===== config.mk =====
export PLATFORM = asap7
export DESIGN_NAME = alu_resp_monitor
export DESIGN_NICKNAME = d
export VERILOG_FILES = /design/src/rtl/alu_resp_monitor_pkg.sv /design/src/rtl/alu_mon_fifo.sv /design/src/rtl/alu_resp_monitor.sv
export SDC_FILE = /design/constraint.sdc
export NUM_CORES = 1
export LEC_CHECK = 0
export BUFFER_PORTS_ARGS = -buffer_cell BUFx3_ASAP7_75t_R
export CORE_ASPECT_RATIO = 0.75
export CORE_MARGIN = 1.2
export CORE_UTILIZATION = 45
export CORNER = TC
export DETAILED_ROUTE_END_ITERATION = 6
export PLACE_DENSITY = 0.64
export SLEW_MARGIN = 20
export SYNTH_ARGS = -nofsm -noshare
export SYNTH_HDL_FRONTEND = slang
export SYNTH_SLANG_ARGS = --single-unit

===== constraint.sdc =====
# times in ps, capacitances in fF
create_clock -name clk -period 394 [get_ports clk]
set_clock_uncertainty 5 [all_clocks]
set_input_delay 19.7 -clock clk [delete_from_list [all_inputs] [get_ports clk]]
set_output_delay 19.7 -clock clk [all_outputs]
set_load 0.5 [all_outputs]

===== src/rtl/alu_resp_monitor_pkg.sv =====
// alu_resp_monitor_pkg: FSM state encodings, ALU flag bit positions and default widths
// shared by the ALU response monitor and its FIFO.
package alu_resp_monitor_pkg;

    typedef enum logic [1:0] {
        ST_IDLE = 2'd0,
        ST_RUN  = 2'd1,
        ST_HALT = 2'd2
    } state_t;

    localparam int FLG_Z = 0;
    localparam int FLG_N = 1;
    localparam int FLG_C = 2;
    localparam int FLG_V = 3;

    localparam int DEF_WIDTH  = 8;
    localparam int DEF_FLAG_W = 4;
    localparam int DEF_DEPTH  = 8;
    localparam int DEF_CNT_W  = 8;

endpackage


===== src/rtl/alu_mon_fifo.sv =====
// alu_mon_fifo: show-ahead FIFO; head entry is presented combinationally, zero when empty.
// Writes while full and pops while empty are ignored; clr flushes synchronously.
module alu_mon_fifo #(
    parameter int W     = 8,
    parameter int DEPTH = 8,
    localparam int AW   = $clog2(DEPTH),
    localparam int CW   = AW + 1
) (
    input  logic          clk,
    input  logic          rst,
    input  logic          clr,
    input  logic          wr_en,
    input  logic [W-1:0]  wr_data,
    input  logic          rd_en,
    output logic [W-1:0]  rd_data,
    output logic [CW-1:0] count,
    output logic          full,
    output logic          empty
);

    logic [W-1:0]  mem [DEPTH];
    logic [AW-1:0] wr_ptr;
    logic [AW-1:0] rd_ptr;
    logic          wr;
    logic          rd;

    assign full    = count == CW'(DEPTH);
    assign empty   = count == '0;
    assign wr      = wr_en && !full && !clr;
    assign rd      = rd_en && !empty && !clr;
    assign rd_data = empty ? '0 : mem[rd_ptr];

    // Pointers wrap naturally since DEPTH is a power of two; count tells full from empty.
    always_ff @(posedge clk or posedge rst) begin
        if (rst) begin
            wr_ptr <= '0;
            rd_ptr <= '0;
            count  <= '0;
        end else if (clr) begin
            wr_ptr <= '0;
            rd_ptr <= '0;
            count  <= '0;
        end else begin
            if (wr) wr_ptr <= wr_ptr + AW'(1);
            if (rd) rd_ptr <= rd_ptr + AW'(1);
            count <= count + CW'(wr) - CW'(rd);
        end
    end

    always_ff @(posedge clk) begin
        if (wr) mem[wr_ptr] <= wr_data;
    end

endmodule


===== src/rtl/alu_resp_monitor.sv =====
// alu_resp_monitor: accepts ALU results, compares them to expectations, queues {result, flags,
// mismatch} and counts mismatches (saturating). ALU_MON_STOP_ON_ERR_EN enables halt-on-mismatch.
module alu_resp_monitor
    import alu_resp_monitor_pkg::*;
#(
    parameter int WIDTH  = DEF_WIDTH,
    parameter int FLAG_W = DEF_FLAG_W,
    parameter int DEPTH  = DEF_DEPTH,
    parameter int CNT_W  = DEF_CNT_W
) (
    input  logic                     clk,
    input  logic                     rst,
    input  logic                     clr,
    input  logic                     res_valid,
    output logic                     res_ready,
    input  logic [WIDTH-1:0]         res_data,
    input  logic [FLAG_W-1:0]        res_flags,
    input  logic [WIDTH-1:0]         exp_data,
    input  logic [FLAG_W-1:0]        exp_flags,
    input  logic                     rd_en,
    output logic [WIDTH-1:0]         rd_data,
    output logic [FLAG_W-1:0]        rd_flags,
    output logic                     rd_mismatch,
    output logic                     empty,
    output logic                     full,
    output logic [$clog2(DEPTH):0]   count,
    output logic [CNT_W-1:0]         err_count,
    output logic                     halted
);

    localparam int EW = WIDTH + FLAG_W + 1;

    state_t          state;
    state_t          state_nxt;
    logic            mismatch;
    logic            accept;
    logic [EW-1:0]   head;

    assign mismatch = (res_data != exp_data) || (res_flags != exp_flags);
    assign accept   = res_valid && res_ready;
    assign {rd_data, rd_flags, rd_mismatch} = head;

    always_ff @(posedge clk or posedge rst) begin
        if (rst) state <= ST_IDLE;
        else     state <= state_nxt;
    end

    // Ready depends only on state and occupancy so upstream never sees a combinational loop.
    always_comb begin
        res_ready = !full && state != ST_HALT;
`ifdef ALU_MON_STOP_ON_ERR_EN
        halted    = state == ST_HALT;
        state_nxt = clr                             ? ST_IDLE :
                    (accept && mismatch)            ? ST_HALT :
                    (accept && state == ST_IDLE)    ? ST_RUN  : state;
`else
        halted    = 1'b0;
        state_nxt = clr                             ? ST_IDLE :
                    (accept && state == ST_IDLE)    ? ST_RUN  : state;
`endif
    end

    always_ff @(posedge clk or posedge rst) begin
        if (rst)                                          err_count <= '0;
        else if (clr)                                     err_count <= '0;
        else if (accept && mismatch && err_count != '1)   err_count <= err_count + CNT_W'(1);
    end

    alu_mon_fifo #(
        .W     (EW),
        .DEPTH (DEPTH)
    ) u_fifo (
        .clk     (clk),
        .rst     (rst),
        .clr     (clr),
        .wr_en   (accept),
        .wr_data ({res_data, res_flags, mismatch}),
        .rd_en   (rd_en),
        .rd_data (head),
        .count   (count),
        .full    (full),
        .empty   (empty)
    );

endmodule


==> impl_results.md <==
- Run status: complete, no violations
- # diodes: 0
- Crit Path Category: flop to output port
- Synth top area share: 0.333
- Setup ws final: 11.1 ps
- Total Nets Final: 827
- Top_reg_cell synth: DFFHQNx1
- Vias per inst: 7.32
- Iteration-0 DRC Markers: 144
- Fin Hold WS: 3.95 ps
- Drt pass-1 iters: 4
- Routed via count: 6592
- Endpoints failing setup: 0
- Min Tclk post-route: 383 ps
- Commonest cells in the netlist: 104 x DFFHQNx1, 102 x AO21x1, 80 x NAND2x1
- Max IR drop VDD: 0.00561 V
- RePlAce Congestion: 0.552
- Root Driver: BUFx4
- DRT antenna net count: 0
- Synth top area cells: DFFHQNx1 33%, AO21x1 9.8%, NAND2x1 7.7%, DFFASRHQNx1 7.5%, OA211x2 7.2%
- F_max: 2610 MHz
- Final Hold Vio Count: 0
- Die area: 277 sq um
- Cell area after placement: 94.8 sq um
- Worst-Margin Slew: 163 ps
- Post-route design area: 103 sq um
- Post-synthesis cell count: 713
- Io pins: 58
- Pins Over Slew Limit: 0
- Vias in the first global route: 5795
- Core area: 199 sq um
- GRT overflow: 0
- Yosys warns: 1
- Yosys reg bits: 122
- Crit path max fanout: 64
- Avg Synthesized Cell Area: 0.128 sq um
- Row count: 45
- Max transition margin: 0.491
- Tcrit/Tclk final: 0.972
- H-tree levels: 4
- Post-detail-place hpwl: 1280 microns
- First-pass GRT wire length: 3030 microns
- Synthesis-to-layout area growth: 13.1%
- Cell variety after synth: 39
- Share of layout cells above drive strength 1: 0.358
- Placed insts: 829
- PortBufs: 56
- Wire length on M2: 805 microns
- Overall Global Routing Usage: 0.0867
- Pre-CTS setup slack: 37.0 ps
- CTS Sinks: 122
- Die Height: 14.7 microns
- Routed wl M3: 956 microns
- # Post-CTS Setup Buffers: 0
- CTS Buf Count: 17
- Fin cells: 900
- Clk slew on worst S/H paths: 14 ps
- Mapped cell area: 91.1 sq um
- RSZ-0062 raised after global routing: false
- # Max-Cap Violations: 0
- Number of remaining DRC errors: 0
- Worst Path Required: 369 ps
- Min-Delay Path Class: input pin to flop
- CTS tree: done
- Sequential area share after synthesis: 0.408
- Setup crit end kind: output port
- CTS Buffer Depth: 2
- Pwr Density: 12600 nW/um^2
- Routed len/inst: 2.23 microns
- Fraction of registers with async set/reset: 0.148
- Setup TNS: 0 ps
- Initial cell density of the core: 0.458
- Worst EP arrival: 358 ps
- Most numerous cell in the Yosys netlist: DFFHQNx1
- Clk Latency, worst-skew pair: 84 ps
- Die span in x: 18.8 microns
- Cell taking the most area after synthesis: DFFHQNx1
- Total Wirelength: 2000 microns
- Leakage: 0.0959 uW
- CP Launch Type: flop
- Largest net degree at the start of global routing: 65
- Wire length on M4: 181 microns
cells in the final DEF (no fill, tap or decap), drive strengths merged:
master / count
OAI21: 3
BUF: 133
AND3: 14
AND2: 31
AOI211: 2
TIEHI: 18
TIELO: 1
OA21: 35
FA: 1
NAND2: 81
INV: 85
AO21: 102
XNOR2: 6
DFFHQN: 104
NOR3: 1
OR2: 4
AND4: 20
OR5: 6
OA211: 56
NAND3: 1
OA31: 1
OR4: 5
DFFASRHQN: 18
XOR2: 12
NOR2: 52
AOI21: 1
OR3: 17
path summary, 6_finish.rpt:
kind	from	endpoint	slack [ps]	cells after the start
worst max register to register	u_fifo.count[1]$_DFF_PP0_	u_fifo.count[2]$_DFF_PP0_	27	9
min in group asynchronous	rst	u_fifo.count[3]$_DFF_PP0_	16	5
max in group asynchronous	rst	u_fifo.count[1]$_DFF_PP0_	281	6
worst min register to register	u_fifo.mem[5][4]$_DFFE_PP_	u_fifo.mem[5][4]$_DFFE_PP_	60	2
worst min-delay path	res_flags[0]	u_fifo.mem[6][1]$_DFFE_PP_	4	4
worst max-delay path	u_fifo.rd_ptr[1]$_DFFE_PP0P_	rd_data[4]	11	5
critical path, stage by stage, from the launching register on:
cell and delay (ps):
DFFASRHQNx1 64, BUFx6f 46, OA211x2 65, OR3x1 28, OA211x2 37, BUFx3 19
flip-flops by register name, summed over array words and instances, names as in the netlist:
name           flops
u_fifo.rd_ptr      3
u_fifo.wr_ptr      3
u_fifo.mem       104
err_count          8
u_fifo.count       4
through the flow:
| step | util | total power (uW) |
|---|---|---|
| 6_report | 0.518 | 1300 |
| 5_1_grt | 0.518 | 1330 |
| 4_1_cts | 0.518 | 1300 |
| 3_5_place_dp | 0.477 | 885 |
| 3_3_place_gp | 0.477 | 881 |
| 2_1_floorplan | - | 817 |
where the power goes:
group / internal [uW] / total (uW) / switching, uW
registers: 465 / 514 / 48.7
logic: 207 / 371 / 164
clock network: 256 / 414 / 158
total: 928 / 1300 / 371
cell type report:
class,count,area [sq um]
fillers,994,95.8
multi-input cells,451,44.5
flip-flops and latches,122,37.1
repair buffers,109,9.08
clock buffers,24,4.77
inverters,77,3.41
well taps,90,2.62
tie cells,19,0.831
clock inverters,8,0.612
logic make-up after synthesis:
family | synth area share
other | 0.000960
buffers and inverters | 0.103
adder cells (fa/ha/maj) | 0.00224
XOR/XNOR | 0.0327
flip-flops | 0.408
AND/OR/NAND/NOR | 0.233
AO/OA/AOI/OAI | 0.220
repair_timing:
action                     CTS  global route
hold buffers                39             0
resized for setup            0             0
hold endpoints to repair   125             0
setup endpoints to repair    0             8
layer usage:
layer / vias to the layer above / track usage / part of all wire
M7: - / 0 / 0
M2: 3590 / 0.198 / 0.40
M5: 0 / 0.0231 / 0.030
M6: 0 / 0 / 0
M4: 77 / 0.0309 / 0.090
M1: 2505 / - / -
M3: 420 / 0.170 / 0.48
Note: power is estimated with default switching activity, not from simulation.
